### config.mk
export PLATFORM = ihp-sg13g2
export DESIGN_NAME = gan_seq_ctrl
export DESIGN_NICKNAME = d
export VERILOG_FILES = /design/src/rtl/gan_seq_ctrl.sv
export SDC_FILE = /design/constraint.sdc
export NUM_CORES = 1
export LEC_CHECK = 0
export BUFFER_PORTS_ARGS = -buffer_cell sg13g2_buf_2
export CORE_MARGIN = 25
export CORE_UTILIZATION = 36
export CTS_BUF_LIST = sg13g2_buf_2 sg13g2_buf_4 sg13g2_buf_8
export DETAILED_ROUTE_END_ITERATION = 10
export SETUP_SLACK_MARGIN = 0.1
export SYNTH_ARGS = -nofsm -noshare
export SYNTH_HDL_FRONTEND = slang
export SYNTH_SLANG_ARGS = --single-unit
### constraint.sdc
create_clock -name clk -period 1.4 [get_ports clk]
set_clock_uncertainty 0.15 [all_clocks]
set_input_delay 0.21 -clock clk [delete_from_list [all_inputs] [get_ports clk]]
set_output_delay 0.21 -clock clk [all_outputs]
set_load 0.02 [all_outputs]
### src/rtl/gan_seq_ctrl.sv
// Transaction sequencer for the combinational GAN datapath: it accepts one request,
// drives the datapath from registers, waits a fixed settle window, captures the
// datapath outputs and holds them on a valid/ready response port until they are taken.
module gan_seq_ctrl #(
    parameter int unsigned WIDTH         = 32,
    parameter int unsigned SETTLE_CYCLES = 4,
    parameter int unsigned CNT_W         = 16
) (
    input  logic                 clk,
    input  logic                 rst,
    input  logic                 req_valid,
    output logic                 req_ready,
    input  logic                 req_choice,
    input  logic [WIDTH-1:0]     req_in_1,
    input  logic [WIDTH-1:0]     req_in_2,
    output logic                 dp_choice,
    output logic [WIDTH-1:0]     dp_in_1,
    output logic [WIDTH-1:0]     dp_in_2,
    input  logic [WIDTH-1:0]     dp_disc,
    input  logic [9*WIDTH-1:0]   dp_pixels,
    output logic                 rsp_valid,
    input  logic                 rsp_ready,
    output logic                 rsp_choice,
    output logic [WIDTH-1:0]     rsp_disc,
    output logic [9*WIDTH-1:0]   rsp_pixels,
    output logic                 busy,
    output logic [CNT_W-1:0]     txn_count
);

    localparam int unsigned PIX_W = 9 * WIDTH;
    localparam int unsigned SET_W = (SETTLE_CYCLES > 1) ? $clog2(SETTLE_CYCLES) : 1;
    localparam logic [SET_W-1:0] SET_LOAD = SET_W'(SETTLE_CYCLES - 1);

    typedef enum logic [1:0] {
        S_IDLE   = 2'd0,
        S_SETTLE = 2'd1,
        S_RESP   = 2'd2
    } state_t;

    state_t             state_q,      state_d;
    logic [SET_W-1:0]   cnt_q,        cnt_d;
    logic               dp_choice_q,  dp_choice_d;
    logic [WIDTH-1:0]   dp_in_1_q,    dp_in_1_d;
    logic [WIDTH-1:0]   dp_in_2_q,    dp_in_2_d;
    logic               rsp_valid_q,  rsp_valid_d;
    logic               rsp_choice_q, rsp_choice_d;
    logic [WIDTH-1:0]   rsp_disc_q,   rsp_disc_d;
    logic [PIX_W-1:0]   rsp_pixels_q, rsp_pixels_d;
    logic [CNT_W-1:0]   txn_count_q,  txn_count_d;
    logic               req_ready_q,  req_ready_d;
    logic               busy_q,       busy_d;

    // Next-state and register-update logic; every register holds unless its state acts on it.
    always_comb begin
        state_d      = state_q;
        cnt_d        = cnt_q;
        dp_choice_d  = dp_choice_q;
        dp_in_1_d    = dp_in_1_q;
        dp_in_2_d    = dp_in_2_q;
        rsp_valid_d  = rsp_valid_q;
        rsp_choice_d = rsp_choice_q;
        rsp_disc_d   = rsp_disc_q;
        rsp_pixels_d = rsp_pixels_q;
        txn_count_d  = txn_count_q;

        unique case (state_q)
            S_IDLE: begin
                if (req_valid) begin
                    dp_choice_d = req_choice;
                    dp_in_1_d   = req_in_1;
                    dp_in_2_d   = req_in_2;
                    cnt_d       = SET_LOAD;
                    state_d     = S_SETTLE;
                end
            end
            S_SETTLE: begin
                if (cnt_q == '0) begin
                    rsp_choice_d = dp_choice_q;
                    rsp_disc_d   = dp_disc;
                    rsp_pixels_d = dp_pixels;
                    rsp_valid_d  = 1'b1;
                    state_d      = S_RESP;
                end else begin
                    cnt_d = cnt_q - SET_W'(1);
                end
            end
            S_RESP: begin
                if (rsp_ready) begin
                    rsp_valid_d = 1'b0;
                    txn_count_d = txn_count_q + CNT_W'(1);
                    state_d     = S_IDLE;
                end
            end
            default: begin
                state_d = S_IDLE;
            end
        endcase

        // Status flags are registered from the next state so they line up with state_q.
        req_ready_d = (state_d == S_IDLE);
        busy_d      = (state_d != S_IDLE);
    end

    // State and data registers with synchronous reset; req_ready comes out of reset high.
    always_ff @(posedge clk) begin
        if (rst) begin
            state_q      <= S_IDLE;
            cnt_q        <= '0;
            dp_choice_q  <= 1'b0;
            dp_in_1_q    <= '0;
            dp_in_2_q    <= '0;
            rsp_valid_q  <= 1'b0;
            rsp_choice_q <= 1'b0;
            rsp_disc_q   <= '0;
            rsp_pixels_q <= '0;
            txn_count_q  <= '0;
            req_ready_q  <= 1'b1;
            busy_q       <= 1'b0;
        end else begin
            state_q      <= state_d;
            cnt_q        <= cnt_d;
            dp_choice_q  <= dp_choice_d;
            dp_in_1_q    <= dp_in_1_d;
            dp_in_2_q    <= dp_in_2_d;
            rsp_valid_q  <= rsp_valid_d;
            rsp_choice_q <= rsp_choice_d;
            rsp_disc_q   <= rsp_disc_d;
            rsp_pixels_q <= rsp_pixels_d;
            txn_count_q  <= txn_count_d;
            req_ready_q  <= req_ready_d;
            busy_q       <= busy_d;
        end
    end

    assign req_ready  = req_ready_q;
    assign busy       = busy_q;
    assign dp_choice  = dp_choice_q;
    assign dp_in_1    = dp_in_1_q;
    assign dp_in_2    = dp_in_2_q;
    assign rsp_valid  = rsp_valid_q;
    assign rsp_choice = rsp_choice_q;
    assign rsp_disc   = rsp_disc_q;
    assign rsp_pixels = rsp_pixels_q;
    assign txn_count  = txn_count_q;

endmodule

### ihp-sg13g2_excerpts/config.mk
# Some lines of ihp-sg13g2/config.mk
# The design's config.mk overrides what is set with ?=.
export DONT_USE_CELLS += \
sg13g2_lgcp_1 \
sg13g2_sighold \
sg13g2_slgcp_1 \
sg13g2_dfrbp_2
export IO_PLACER_V ?= Metal2
export IO_PLACER_H ?= Metal3
export MIN_ROUTING_LAYER    ?= Metal2
export MAX_ROUTING_LAYER    ?= Metal5
### ihp-sg13g2_excerpts/tech.lef
# Some lines of ihp-sg13g2/lef/sg13g2_tech.lef
LAYER Metal1
  TYPE ROUTING ;
  DIRECTION HORIZONTAL ;
  PITCH 0.42 ;
  WIDTH 0.16 ;
END Metal1
LAYER Metal2
  TYPE ROUTING ;
  DIRECTION VERTICAL ;
  PITCH 0.48 ;
  WIDTH 0.20 ;
END Metal2
LAYER Metal3
  TYPE ROUTING ;
  DIRECTION HORIZONTAL ;
  PITCH 0.42 ;
  WIDTH 0.20 ;
END Metal3
LAYER Metal4
  TYPE ROUTING ;
  DIRECTION VERTICAL ;
  PITCH 0.48 ;
  WIDTH 0.20 ;
END Metal4
LAYER Metal5
  TYPE ROUTING ;
  DIRECTION HORIZONTAL ;
  PITCH 0.42 ;
  WIDTH 0.20 ;
END Metal5
# Some lines of ihp-sg13g2/lef/sg13g2_stdcell.lef
SITE CoreSite
  CLASS CORE ;
  SIZE 0.48 BY 3.78 ;
END CoreSite
### ihp-sg13g2_excerpts/setRC.tcl
# Some lines of ihp-sg13g2/setRC.tcl
# Resistance in kohm and capacitance in pF, per um of wire. Final timing uses extracted values instead.
set_layer_rc -layer Metal2 -resistance 2.53519E-03 -capacitance 1.69121E-04
set_layer_rc -layer Metal3 -resistance 1.54329E-03 -capacitance 1.82832E-04
set_layer_rc -layer Metal4 -resistance 6.31424E-04 -capacitance 1.66454E-04
set_layer_rc -layer Metal5 -resistance 6.84051E-04 -capacitance 8.57431E-05
set_wire_rc -signal -resistance 2.07259E-03 -capacitance 1.73072E-04
set_wire_rc -clock -resistance 2.48603E-03 -capacitance 1.44812E-04
### ihp-sg13g2_excerpts/cells.lib
/* An excerpt, not the whole library; the values are those that the flow read. Cells: for some kinds
   of gate, the type with the most instances after synthesis of the first run. It also covers part
   of the worst setup path after layout of the first run. Some of that path's arcs have their delay
   table, in full. Other cells, attributes and tables are omitted. */
/* ihp-sg13g2/lib/sg13g2_stdcell_typ_1p20V_25C.lib */
library (sg13g2_stdcell_typ_1p20V_25C) {
  delay_model : table_lookup;
  capacitive_load_unit (1,pf);
  leakage_power_unit : "1pW";
  time_unit : "1ns";
  voltage_unit : "1V";
  nom_temperature : 25;
  nom_voltage : 1.2;
  operating_conditions (sg13g2_stdcell_typ_1p20V_25C) {
    process : 1;
    temperature : 25;
    voltage : 1.2;
  }
  lu_table_template (TIMING_DELAY_7x7ds1) {
    variable_1 : input_net_transition;
    variable_2 : total_output_net_capacitance;
  }
  cell (sg13g2_a21oi_1) {
    area : 9.072;
    cell_leakage_power : 114.477;
    pin (Y) {
      direction : "output";
      function : "!((A1*A2)+B1)";
      max_capacitance : 0.3;
    }
    pin (A1) {
      direction : "input";
      capacitance : 0.00301392;
    }
    pin (A2) {
      direction : "input";
      capacitance : 0.00304949;
    }
    pin (B1) {
      direction : "input";
      capacitance : 0.00287829;
    }
  }
  cell (sg13g2_buf_1) {
    area : 7.2576;
    pin (X) {
      direction : "output";
      function : "A";
      max_capacitance : 0.3;
      timing () {
        related_pin : "A";
        timing_sense : positive_unate;
        timing_type : combinational;
        cell_fall (TIMING_DELAY_7x7ds1) {
          index_1 ("0.0186, 0.0966, 0.174, 0.3294, 0.6408, 1.263, 2.5074");
          index_2 ("0.001, 0.0234, 0.039, 0.0648, 0.108, 0.18, 0.3");
          values ( \
            "0.0526983, 0.107891, 0.142774, 0.200168, 0.296146, 0.455843, 0.722237", \
            "0.0854813, 0.142136, 0.177085, 0.234525, 0.330515, 0.491617, 0.756459", \
            "0.105421, 0.163464, 0.198522, 0.256115, 0.352066, 0.511884, 0.778005", \
            "0.132725, 0.194589, 0.229552, 0.287209, 0.383192, 0.54323, 0.809102", \
            "0.16867, 0.237272, 0.27227, 0.32979, 0.425438, 0.585066, 0.851331", \
            "0.212305, 0.292907, 0.329177, 0.387075, 0.482603, 0.641712, 0.908017", \
            "0.262584, 0.362418, 0.402889, 0.463657, 0.559591, 0.719389, 0.985341" \
          );
        }
      }
    }
    pin (A) {
      direction : "input";
      capacitance : 0.00226339;
    }
  }
  cell (sg13g2_buf_2) {
    area : 9.072;
    cell_leakage_power : 181.545;
    pin (X) {
      direction : "output";
      function : "A";
      max_capacitance : 0.6;
    }
    pin (A) {
      direction : "input";
      capacitance : 0.00261926;
    }
  }
  cell (sg13g2_dfrbpq_1) {
    area : 48.9888;
    cell_leakage_power : 510.516;
    pin (Q) {
      direction : "output";
      function : "IQ";
      max_capacitance : 0.3;
      timing () {
        related_pin : "CLK";
        timing_sense : non_unate;
        timing_type : rising_edge;
        cell_rise (TIMING_DELAY_7x7ds1) {
          index_1 ("0.0186, 0.0966, 0.174, 0.3294, 0.6408, 1.263, 2.5074");
          index_2 ("0.001, 0.0234, 0.039, 0.0648, 0.108, 0.18, 0.3");
          values ( \
            "0.156312, 0.221556, 0.264872, 0.336742, 0.456284, 0.655461, 0.98727", \
            "0.193883, 0.259702, 0.303134, 0.374646, 0.494267, 0.693571, 1.02603", \
            "0.219552, 0.28525, 0.328671, 0.400172, 0.519756, 0.718981, 1.05283", \
            "0.258003, 0.323679, 0.367198, 0.438686, 0.558207, 0.75734, 1.0894", \
            "0.313349, 0.378983, 0.422406, 0.494019, 0.613563, 0.812697, 1.14462", \
            "0.389671, 0.455303, 0.498808, 0.570266, 0.689911, 0.889149, 1.22102", \
            "0.492522, 0.55849, 0.601935, 0.673454, 0.793027, 0.992345, 1.32417" \
          );
        }
      }
    }
    pin (CLK) {
      direction : "input";
      capacitance : 0.00276968;
    }
    pin (D) {
      direction : "input";
      capacitance : 0.00141962;
    }
    pin (RESET_B) {
      direction : "input";
      capacitance : 0.00508666;
    }
    ff (IQ,IQN) {
      clear : "RESET_B'";
      clocked_on : "CLK";
      next_state : "D";
    }
  }
  cell (sg13g2_nand2_1) {
    area : 7.2576;
    cell_leakage_power : 81.2456;
    pin (Y) {
      direction : "output";
      function : "!(A*B)";
      max_capacitance : 0.3;
    }
    pin (A) {
      direction : "input";
      capacitance : 0.00288593;
    }
    pin (B) {
      direction : "input";
      capacitance : 0.00297812;
    }
  }
  cell (sg13g2_nor4_2) {
    area : 21.7728;
    pin (Y) {
      direction : "output";
      function : "!(A+B+C+D)";
      max_capacitance : 0.6;
      timing () {
        related_pin : "D";
        timing_sense : negative_unate;
        timing_type : combinational;
        cell_rise (TIMING_DELAY_7x7ds1) {
          index_1 ("0.0186, 0.0966, 0.174, 0.3294, 0.6408, 1.263, 2.5074");
          index_2 ("0.001, 0.0468, 0.078, 0.1296, 0.216, 0.36, 0.6");
          values ( \
            "0.0622659, 0.339914, 0.524625, 0.829638, 1.33947, 2.18925, 3.60652", \
            "0.0865372, 0.365531, 0.550956, 0.856861, 1.36738, 2.21835, 3.6346", \
            "0.10441, 0.392836, 0.578081, 0.88404, 1.39485, 2.24543, 3.66182", \
            "0.129409, 0.45039, 0.636735, 0.941819, 1.453, 2.30386, 3.72115", \
            "0.166101, 0.55329, 0.753328, 1.06395, 1.57442, 2.42375, 3.84058", \
            "0.220015, 0.705173, 0.942359, 1.28658, 1.81679, 2.66525, 4.07752", \
            "0.301002, 0.919793, 1.21571, 1.63282, 2.23821, 3.14494, 4.57077" \
          );
        }
      }
    }
    pin (A) {
      direction : "input";
      capacitance : 0.00575888;
    }
    pin (B) {
      direction : "input";
      capacitance : 0.00571716;
    }
    pin (C) {
      direction : "input";
      capacitance : 0.00567206;
    }
    pin (D) {
      direction : "input";
      capacitance : 0.00553397;
    }
  }
}
## Word level (Yosys, flattened, before mapping)

Index checks and enable logic that the tools add are counted.

- Add/subtract/negate cells: 2
- Reduce and logical (&&, ||, !) cells: 11
- Eq/ne operators: 6
- Muxes and demuxes: 10

Operators with widths:

| kind | number |
|---|---|
| 16-bit by 1-bit adder with 16-bit output (second input constant) | 1 |
| 2-bit 2-to-1 mux | 5 |
| 2-bit != test (second input constant) | 4 |
| 2-bit zero test | 3 |
| 2-bit one-hot mux with 3 select lines | 1 |
| 2-bit AND reduction | 3 |
| 3-bit AND reduction | 2 |
| 2-bit nonzero test | 3 |
| 2-bit one-hot mux with 2 select lines | 1 |
| 2-bit by 1-bit == test with 1-bit output (second input constant) | 1 |
| 2-bit == test (second input constant) | 1 |
| 1-bit 2-to-1 mux | 2 |
| 1-bit one-hot mux with 2 select lines | 1 |
| 2-bit by 1-bit subtractor with 2-bit output (second input constant) | 1 |

- Input bits: 389
- Word-level logic and storage cells: 41
- Bits in registers: 409
- Output and inout port bits: 405

## Longest topological paths before layout

Gate-level depths: netlist of the first run.

- Word-level depth: 4
- Mapped depth: 8
- Depth with buffers taken out: 4

## Worst setup path after synthesis of the first run

Ideal clock, no wire load.

- Path type: register to register
- Start point: register txn_count_q[5], in the netlist txn_count[5]
- End point: register txn_count_q[15], in the netlist txn_count[15]
- Period minus slack after synthesis: 1.242 ns
- Path buffers: 1
- Data arrival time: 0.971 ns
- Cell stages (with the launch flop): 6
- Data required time: 1.128 ns
- Library setup time: 0.122 ns
- Setup slack: 0.158 ns
- Cell sequence: dfrbpq_1 -> nand4_1 -> buf_1 -> or4_1 -> nor4_2 -> mux2_1

- Cells in the longest elaborated chain, start to end: 1

Ends and longest elaborated chain:

| element | RTL line | source |
|---|---|---|
| start: declaration | 49 | `logic [CNT_W-1:0] txn_count_q, txn_count_d;` |
| start signal: assignment | 129 | `txn_count_q <= txn_count_d;` |
| 16-bit by 1-bit adder with 16-bit output | 90 | `txn_count_d = txn_count_q + CNT_W'(1);` |

Every way passes these cells.
A chain may end at the register's enable or synchronous reset.

## Worst setup path after layout of the first run

- Start point: register txn_count_q[3], in the netlist txn_count[3]
- End point: register txn_count_q[15], in the netlist txn_count[15]

Same word-level chain as after synthesis.

## The excerpt's cells in the synthesized netlist of the first run

Instances and area:

| library cell | number | total area (um^2) |
|---|---|---|
| nand2_1 | 778 | 5646.4 |
| dfrbpq_1 | 409 | 20036.4 |
| a21oi_1 | 393 | 3565.3 |
| buf_2 | 40 | 362.9 |
| buf_1 | 38 | 275.8 |
| nor4_2 | 3 | 65.3 |
| types not in the excerpt (20) | 140 | 1988.6 |
| all cells | 1801 | 31940.7 |

## Worst setup path after layout of the first run, arc by arc

With extracted wires. A load is pins plus wire; the timer also models wire resistance, so a delay can differ from the table's value at that load.

- Path type: register to register
- Launch clock arrival: 0.3296 ns

Arcs:

| library cell | pins | edges | wire delay to the input (ns) | input slew (ns) | fanout | load (pF) | cell delay (ns) | output arrival (ns) |
|---|---|---|---|---|---|---|---|---|
| dfrbpq_1 | CLK -> Q | rise -> rise | 0.0000 | 0.0314 | 5 | 0.0261 | 0.2352 | 0.5647 |
| nand4_1 | B -> Y | rise -> fall | 0.0004 | 0.1118 | 2 | 0.0118 | 0.1904 | 0.7555 |
| buf_1 | A -> X | fall -> fall | 0.0002 | 0.1649 | 1 | 0.0042 | 0.1112 | 0.8669 |
| or4_1 | D -> X | fall -> fall | 0.0000 | 0.0281 | 3 | 0.0158 | 0.2009 | 1.0678 |
| nor4_2 | D -> Y | fall -> rise | 0.0002 | 0.0840 | 1 | 0.0056 | 0.1103 | 1.1783 |
| mux2_1 | S -> X | rise -> fall | 0.0000 | 0.1130 | 1 | 0.0017 | 0.1786 | 1.3569 |

- Data arrival time: 1.3569 ns
- Data required time: 1.4662 ns
- Setup slack: 0.1092 ns

==> reports/results.tsv, run 1 <==
metric	value	unit
layout cell share with drive strength beyond 1	33.25	%
dpl hpwl	85.49	mm
initial antenna violation count	0	
simple-gate share of the synthesized area	19.17	%
capture point of the worst reg-to-reg path	txn_count[15]	
Antenna Cells	0	
Slew headroom	89.41	%
Setup WS pre-CTS	-0.1366	ns
Compound-Gate Fraction of Synth Area	11.45	%
# DRC	0	
H-tree depth	3	
fillcell total	4205	
sequential share of the synthesized area	62.73	%
area occupied by multi-input gates	10690	µm²
worst min path class	in -> reg	
max-fanout violation count	0	
Yosys Warn Count	1	
hold depth	4	
Pins Over Slew Limit	0	
GRT Overall Usage	11.84	%
maximum VDD drop	0.01988	V
post-synthesis mux area share	0.05681	%
Routability Congestion	0.6550	
global-route wire length before repair	161.1	mm
r2r startpoint	txn_count[3]	
Synth Area per Inst	17.73	µm²
clk root buf	buf_8	
WL final	119.7	mm
Metal4 usage	0.5805	%
final setup margin	0.1092	ns
vias in the first global route	19300	
Die W	347.9	µm
RSZ-0062 raised after global routing	true	
quantity of I/O buffers inserted on ports	793	
GR peak layer	Metal2	
post-route cell area	52810	µm²
fin crit share	92.20	%
CTS tree	done	
# setup viols final	0	
Starting Density	36.46	%
CP Max Fanout	5	
placed cell areas	42490	µm²
Tmin final	1.291	ns
Detail Route Antenna Nets	0	
Sequential Area	20050	µm²
largest family of logic cells by synthesized area	simple AND/OR/NAND/NOR gates	
Num CTS Buffers	61	
DR iter-0 viols	1710	
Cells after Synth	1801	
Die Footprint	121000	µm²
Clk Latency, worst-skew pair	0.34	ns
drt via density	5.480	
Avg WL per Cell	33.41	µm
distinct cell type count after synthesis	26	
P&R area growth vs syn	65.34	%
Worst-Margin Slew	0.2656	ns
Arr. time, crit path	1.36	ns
GR Layer Usage Metal3	19.47	%
drt pass-1 iters	5	
mapped cell area	31940	µm²
Clock transition at path regs	0.03	ns
CP Capture Type	register	
max frequency	0.7747	GHz
Clock Sinks	409	
boundary pin count	794	
TAP cells	0	
final hold vios	0	
PwrDens	521.1	nW/µm²
hold endpoint	cnt_q[1]	
Core Region	87600	µm²
worst r2r path cells	5	
Max clock buf depth	3	
worst min-delay path startpoint	req_valid	
data required time of the worst path	1.47	ns
leakage	2666	nW
Synth Register Bits	409	
MaxCap Viol Count	0	
FP Rows	78	
Reg2Reg Setup Slack	0.11	ns
largest net degree at the start of global routing	9	
routed vias	19630	
XOR/XNOR Fraction of Synth Area	0.5453	%
CP Launch Type	register	
CP Class	reg -> reg	
status	finished, final reports clean	
gr ovfl total	0	
DIE HEIGHT	347.9	µm
grt Metal2 use	28.21	%
Nets	3966	
-- state kept, by name, indices dropped and copies added, names as in the netlist --
signal and count:
busy 1, cnt_q 2, dp_choice 1, dp_in_1 32, dp_in_2 32, req_ready 1, rsp_choice 1, rsp_disc 32
rsp_pixels 288, rsp_valid 1, state_q 2, txn_count 16
-- synthesized netlist by cell type --
library cell  instances  area, µm²
buf_4                28      406.4
dfrbpq_1            409      20040
nor3_1                4      36.29
a21oi_2               1      14.52
o21ai_1               7      63.50
nand2_1             778       5646
nand3_1               5      45.36
buf_2                40      362.9
or4_1                 3      43.55
or2_1                 2      18.14
and2_1                2      18.14
nor2b_1               2      18.14
inv_2                 1      7.258
nand4_1               3      32.66
nand3b_1              3      38.10
xnor2_1              12      174.2
a21o_1                1      12.70
buf_1                38      275.8
nor4_2                3      65.32
nor4_1                4      43.55
tiehi                 1      7.258
buf_8                35      825.6
inv_1                 9      48.99
a21oi_1             393       3565
nor2_1               16      116.1
mux2_1                1      18.14
-- power by group --
part           internal (mW)  total [mW]  switching [mW]
clock network           3.47        6.51            3.03
registers               16.6        16.9           0.248
logic                   2.05        4.15            2.10
-- what timing repair did --
item	in CTS	in global routing
resized for setup	94	274
hold endpoints to repair	387	0
hold buffers	387	0
setup buffers	9	20
pin swaps	10	65
setup endpoints to repair	264	338
-- final cells by class --
| class | instances | share of cell area [%] |
|---|---|---|
| Inverter | 10 | 0.1134 |
| Sequential cell | 409 | 37.96 |
| Clock buffer | 66 | 2.948 |
| Multi-Input combinational cell | 1240 | 20.25 |
| Timing Repair Buffer | 1446 | 33.09 |
| Clock inverter | 2 | 0.02749 |
| Tie cell | 409 | 5.621 |
-- metal layers --
| layer | vias to the layer above | wire length [µm] |
|---|---|---|
| Metal1 | 9329 | - |
| Metal3 | 850 | 54100 |
| Metal4 | 19 | 6205 |
| Metal2 | 9433 | 59240 |
| Metal5 | - | 125 |
-- worst max-delay path, stage by stage (launching register included) --
cell and delay [ns]:
dfrbpq_1 0.24, nand4_1 0.19, buf_1 0.11, or4_1 0.20, nor4_2 0.11, mux2_1 0.18
-- cell usage in the layout, fill, tap and decap left out, types with 28 or more instances in the layout --
master / count
dfrbpq_1: 404
dlygate4sd3_1: 387
nand2_2: 94
nand2_1: 684
buf_8: 104
buf_16: 28
buf_4: 33
a21oi_1: 324
a21oi_2: 70
buf_2: 849
tiehi: 409
buf_1: 111
-- worst max-delay path by stage --
stage                 startpoint               to  slack [ns]  depth (start not counted)
finish              txn_count[3]    txn_count[15]        0.11                          5
floorplan           txn_count[5]    txn_count[15]        0.16                          5
global route          state_q[0]  rsp_pixels[219]        0.01                          9
global placement      state_q[0]  rsp_pixels[135]        0.06                          7
detailed placement    state_q[0]   rsp_pixels[20]       -0.14                          9
CTS                   state_q[0]  rsp_pixels[246]        0.07                          8
-- stage by stage --
stage | utilization [%] | power, mW | TNS (ns) | std cells | hold WS, ns
floorplan | - | 18.41 | 0 | 2209 | 0.1619
CTS | 58.30 | 27.00 | 0 | 3562 | 0.02211
global route | 60.28 | 28.22 | 0 | 3582 | 0.01272
detailed placement | 48.50 | 19.76 | -3.934 | 3098 | 0.1373
finish | 60.28 | 27.52 | 0 | 3582 | 0.05582
global placement | 48.45 | 19.70 | 0 | 3091 | 0.1324
-- cells by family (layout without fill, tap and decap cells) --
| family | count (synthesis) | after routing |
|---|---|---|
| flops | 409 | 409 |
| compound gates | 402 | 402 |
| simple gates | 825 | 825 |
| mux | 1 | 1 |
| other cells | 1 | 409 |
| buf+inv | 151 | 1524 |
| xor+xnor | 12 | 12 |
Power figures use the tool's default switching activity.
==> run 2: changes to the inputs <==
--- a/config.mk
+++ b/config.mk
@@ -6,6 +6,7 @@
 export NUM_CORES = 1
 export LEC_CHECK = 0
 export BUFFER_PORTS_ARGS = -buffer_cell sg13g2_buf_2
+export CORE_ASPECT_RATIO = 0.8
 export CORE_MARGIN = 25
 export CORE_UTILIZATION = 36
 export CTS_BUF_LIST = sg13g2_buf_2 sg13g2_buf_4 sg13g2_buf_8
==> constraint.sdc (replaced) <==
create_clock -name clk -period 1.5 [get_ports clk]
set_clock_uncertainty 0.15 [all_clocks]
set_input_delay 0.225 -clock clk [delete_from_list [all_inputs] [get_ports clk]]
set_output_delay 0.225 -clock clk [all_outputs]
set_load 0.02 [all_outputs]
==> run 2 against run 1 <==
Clock power decreased by 6.3%. Total power fell by 8.8%. Sequential power down 7%. Worst hold slack improved by 0.090 ns. First-iteration DRC count is 11% lower. Cell count decreased by 0.70%. Core utilization fell by 2.9 points. Combinational power decreased by 21%. Non-clock buffer count shrank 25. Via count fell by 3.6%. Wire length fell by 8.1%. Highest routed layer unchanged.
==> reports/results.tsv, run 2 (synthesis gave the netlist of run 1 again) <==
metric	value	unit	change
status	finished, final reports clean		
WHS	0.1458	ns	+0.09000 ns
# DRC	0		unchanged
PwrDens	498.0	nW/µm²	-4.4%
maximum VDD drop	0.01058	V	-47%
boundary pin count	794		unchanged
Num CTS Buffers	61		unchanged
Final Util	57.35	%	-2.9 points
Die Footprint	121200	µm²	+0.15%
Starting Density	36.34	%	-0.12 points
Avg WL per Cell	30.90	µm	-7.5%
fin crit share	89.44	%	
Clock transition at path regs	0.03	ns	about the same
CP Launch Type	input port		
hold depth	2		-2
most common cell after layout, fill and taps aside	buf_2		
vias in the first global route	18830		-2.4%
Clock Sinks	409		unchanged
data required time of the worst path	1.54	ns	+0.07 ns
WL Metal3	39.24	mm	-27%
Power, Total	25.10	mW	-8.8%
highest metal used	Metal5		
Clk Latency, worst-skew pair	0.33	ns	about the same
worst min path class	reg -> reg		
worst r2r path cells	5		unchanged
CTS tree	done		
Detail Route Antenna Nets	0		unchanged
drt pass-1 iters	5		unchanged
initial antenna violation count	0		unchanged
Setup WS pre-CTS	0.07108	ns	+0.2076 ns
Slew headroom	89.83	%	+0.43 points
max FFs per register	288		unchanged
Die W	383.0	µm	+10%
DR iter-0 viols	1525		-11%
Arr. time, crit path	1.38	ns	+0.02 ns
leakage	2735	nW	+2.6%
final hold vios	0		unchanged
Setup TNS Final	0	ns	unchanged
FP Rows	70		-10%
P&R area growth vs syn	57.82	%	
Core Region	87890	µm²	+0.33%
final setup margin	0.1583	ns	+0.04910 ns
max frequency	0.7453	GHz	
CP Class	in -> reg		
max-fanout violation count	0		unchanged
# setup viols final	0		unchanged
WL Metal4	8.267	mm	+33%
dpl hpwl	85.58	mm	+0.10%
Sequential Area	20040	µm²	about the same
drt via density	5.320		-2.9%
clk root buf	buf_8		
TAP cells	0		unchanged
Nets	3941		-0.63%
most frequent cells in the layout	buf_2 (864), nand2_1 (775), tiehi (409), dfrbpq_1 (408), a21oi_1 (389)		
Critical-path top delay cell	dlygate4sd3_1		
crit path cell chain	dlygate4sd3_1 -> buf_2 -> nor2b_2 -> and2_1 -> buf_2 -> buf_4 -> nand2_1 -> a21oi_1		
RSZ-0062 raised after global routing	true		
Antenna Cells	0		unchanged
global-route wire length before repair	153.2	mm	-4.9%
Max clock buf depth	3		unchanged
CP Capture Type	register		
MaxCap Viol Count	0		unchanged
layout cell share with drive strength beyond 1	27.50	%	-5.8 points
Routability Congestion	0.5697		-13%
crit-path max cell delay	0.36	ns	+0.12 ns
quantity of I/O buffers inserted on ports	793		unchanged
Pins Over Slew Limit	0		unchanged
largest net degree at the start of global routing	9		unchanged
Worst-Margin Slew	0.2549	ns	-0.01066 ns
GRT Overall Usage	11.25	%	-0.60 points
Tmin final	1.342	ns	
Metal2 Wirelength	62.41	mm	+5.4%
fillcell total	4542		+8.0%
H-tree depth	3		unchanged
DIE HEIGHT	316.4	µm	-9.0%
WL final	109.9	mm	-8.1%
CP most frequent cell	buf_2		
routed vias	18920		-3.6%
gr ovfl total	0		unchanged
area occupied by multi-input gates	10020	µm²	-6.3%
CP Max Fanout	8		+3
[run 2: worst paths after layout]
check | startpoint | endpoint | slack [ns]
max | req_valid | dp_in_2[20] | 0.16
min | dp_in_1[1] | dp_in_1[1] | 0.15
max reg2reg | txn_count[1] | txn_count[10] | 0.17
min reg2reg | dp_in_1[1] | dp_in_1[1] | 0.15
[run 2: timing repair]
action                                  in CTS  in global routing
endpoints found under the setup margin      20                303
endpoints found under the hold margin      387                  0
pin swaps                                    0                  3
setup buffers                                0                  2
gates resized for setup                      7                 56
hold buffers                               387                  0
[run 2: area by class of cell]
cell class,count,area share (%)
sequential,409,39.75
clock buffer,67,3.135
inverter,10,0.1116
tie,409,5.889
multi-input combinational,1240,19.87
clock inverter,1,0.01080
timing repair buffer,1421,31.23
[run 2: worst max-delay path, delay by kind of cell]
family          cells  cell delay [ns]
compound gates      1             0.09
buf+inv             4             0.72
simple gates        3             0.35
[run 2: power breakdown]
group | switching [mW] | internal [mW]
sequential | 0.208 | 15.5
combinational | 1.74 | 1.55
clock | 2.81 | 3.29
total | 4.76 | 20.3
[run 2: layer usage]
metal	up-vias	global-route usage, %
Metal4	2	1.352
Metal5	-	0
Metal2	8861	30.70
Metal1	9258	-
Metal3	802	14.87
[run 2: stage by stage]
stage,area (µm²),instances
global placement,42290,3100
floorplan,34900,2209
finish,50410,3557
detailed placement,42290,3100
global route,50410,3557
CTS,50210,3555
==> run 3: changes to the inputs <==
--- a/config.mk
+++ b/config.mk
@@ -11,6 +11,7 @@
 export CORE_UTILIZATION = 36
 export CTS_BUF_LIST = sg13g2_buf_2 sg13g2_buf_4 sg13g2_buf_8
 export DETAILED_ROUTE_END_ITERATION = 10
+export PLACE_DENSITY = 0.73
 export SETUP_SLACK_MARGIN = 0.1
 export SYNTH_ARGS = -nofsm -noshare
 export SYNTH_HDL_FRONTEND = slang
==> constraint.sdc (replaced) <==
create_clock -name clk -period 1.4 [get_ports clk]
set_clock_uncertainty 0.15 [all_clocks]
set_input_delay 0.21 -clock clk [delete_from_list [all_inputs] [get_ports clk]]
set_output_delay 0.21 -clock clk [all_outputs]
set_load 0.02 [all_outputs]
==> run 3 against run 2 <==
The flow now finishes with violations (negative setup slack). Non-clock buffer count up 36. Clock-buffer cell count is 2 lower. Combinational power up 34%. Flip-flop and latch count is the same. Critical path type is now reg -> reg.
==> reports/results.tsv, run 3 (synthesis gave the netlist of run 1 again) <==
metric	value	unit	change
Pins Over Slew Limit	0		unchanged
CP Class	reg -> reg		
Routability Congestion	0.5682		-0.26%
final setup margin	-0.004351	ns	-0.1627 ns
Power, Total	27.84	mW	+11%
quantity of I/O buffers inserted on ports	793		unchanged
Avg WL per Cell	34.56	µm	+12%
clk root buf	buf_8		
most frequent cells in the layout	buf_2 (846), nand2_1 (639), tiehi (409), dfrbpq_1 (405), dlygate4sd3_1 (388)		
Core Region	87890	µm²	unchanged
drt pass-1 iters	4		-1
Tmin final	1.404	ns	
Die Footprint	121200	µm²	unchanged
Detail Route Antenna Nets	0		unchanged
initial antenna violation count	1		+1
DIE HEIGHT	316.4	µm	unchanged
global-route wire length before repair	157.1	mm	+2.6%
FP Rows	70		unchanged
vias in the first global route	19030		+1.0%
max frequency	0.7121	GHz	
leakage	2638	nW	-3.5%
fin cells	3595		+1.1%
Starting Density	36.34	%	unchanged
Metal4 usage	1.784	%	+0.43 points
MaxCap Viol Count	0		unchanged
max FFs per register	288		unchanged
Clock Sinks	409		unchanged
TAP cells	0		unchanged
drt via density	5.671		+6.6%
dpl hpwl	81.78	mm	-4.4%
layout cell share with drive strength beyond 1	36.56	%	+9.1 points
WL final	124.2	mm	+13%
placed instance count	3121		+0.68%
worst min path class	in -> reg		
routed vias	20390		+7.7%
Slew headroom	89.14	%	-0.69 points
most common cell after layout, fill and taps aside	buf_2		
status	finished with violations		
Max clock buf depth	3		unchanged
Arr. time, crit path	1.42	ns	+0.04 ns
GR peak layer	Metal2		
Worst-Margin Slew	0.2722	ns	+0.01729 ns
maximum VDD drop	0.02819	V	+170%
Nets	3977		+0.91%
# setup viols final	1		+1
PwrDens	515.2	nW/µm²	+3.4%
RSZ-0062 raised after global routing	true		
H-tree depth	3		unchanged
Clk Latency, worst-skew pair	0.32	ns	about the same
DR iter-0 viols	1814		+19%
Die W	383.0	µm	unchanged
GRT Overall Usage	11.54	%	+0.29 points
CTS tree	done		
data required time of the worst path	1.42	ns	-0.12 ns
violated checks	negative setup slack		
fin crit share	100.3	%	
CP Launch Type	register		
gr ovfl total	0		unchanged
CP Capture Type	register		
P&R area growth vs syn	69.19	%	
grt Metal2 use	31.98	%	+1.3 points
final hold vios	0		unchanged
Clock transition at path regs	0.04	ns	about the same
largest net degree at the start of global routing	9		unchanged
Num CTS Buffers	61		unchanged
CP Max Fanout	8		unchanged
# DRC	0		unchanged
boundary pin count	794		unchanged
GR Layer Usage Metal3	14.56	%	-0.31 points
max-fanout violation count	0		unchanged
-- run 3: what timing repair did --
action                                  CTS  global route
endpoints found under the hold margin   388             0
endpoints found under the setup margin  262           346
pin swaps                                 2           109
hold buffers                            388             0
setup buffers                             0            16
resized for setup                        27           472
-- run 3: path summary, 6_finish.rpt --
path	start	end	slack, ns	cells past startpoint
min reg2reg	rsp_pixels[250]	rsp_pixels[250]	0.14	2
min	rsp_ready	txn_count[12]	0.14	6
max reg2reg	state_q[0]	rsp_pixels[106]	-0.004	8
max	state_q[0]	rsp_pixels[106]	-0.004	8
-- run 3: cell type report --
cell class | count | area [µm²]
Fill cell | 4111 | 33850
Timing Repair Buffer | 1457 | 18240
Multi-Input combinational cell | 1240 | 11170
Sequential cell | 409 | 20040
Inverter | 10 | 59.88
Clock buffer | 65 | 1533
Antenna cell | 1 | 5.443
Clock inverter | 4 | 27.22
Tie cell | 409 | 2968
-- run 3: layer usage --
metal,vias up,wire length [µm],share of wire (%)
Metal5,-,11,0.0089
Metal4,6,13340,11
Metal3,1284,41130,33
Metal2,9731,69760,56
Metal1,9366,-,-
-- run 3: worst max-delay path: stages, from the launching register on --
cell and delay, ns:
dfrbpq_2 0.20, inv_4 0.03, nor4_2 0.19, buf_2 0.15, buf_16 0.10, buf_16 0.09, buf_16 0.07, nand2_1 0.07
a21oi_1 0.18
-- run 3: power by group --
| part | switching [mW] | total, mW | internal, mW |
|---|---|---|---|
| sequential | 0.235 | 16.8 | 16.6 |
| combinational | 2.19 | 4.41 | 2.22 |
| clock | 3.15 | 6.58 | 3.43 |
| total | 5.58 | 27.8 | 22.3 |
-- run 3: stage by stage --
step	setup WS (ns)	hold slack (ns)	cell area (µm²)	TNS, ns	utilization, %
floorplan	0.1577	0.1619	34900	0	-
global placement	0.06574	0.1319	42860	0	48.76
detailed placement	0.01564	0.1346	42870	0	48.78
CTS	0.08712	0.08913	50870	0	57.88
global route	-0.1343	0.09372	54040	-0.3064	61.49
finish	-0.004351	0.1372	54040	-0.004351	61.49
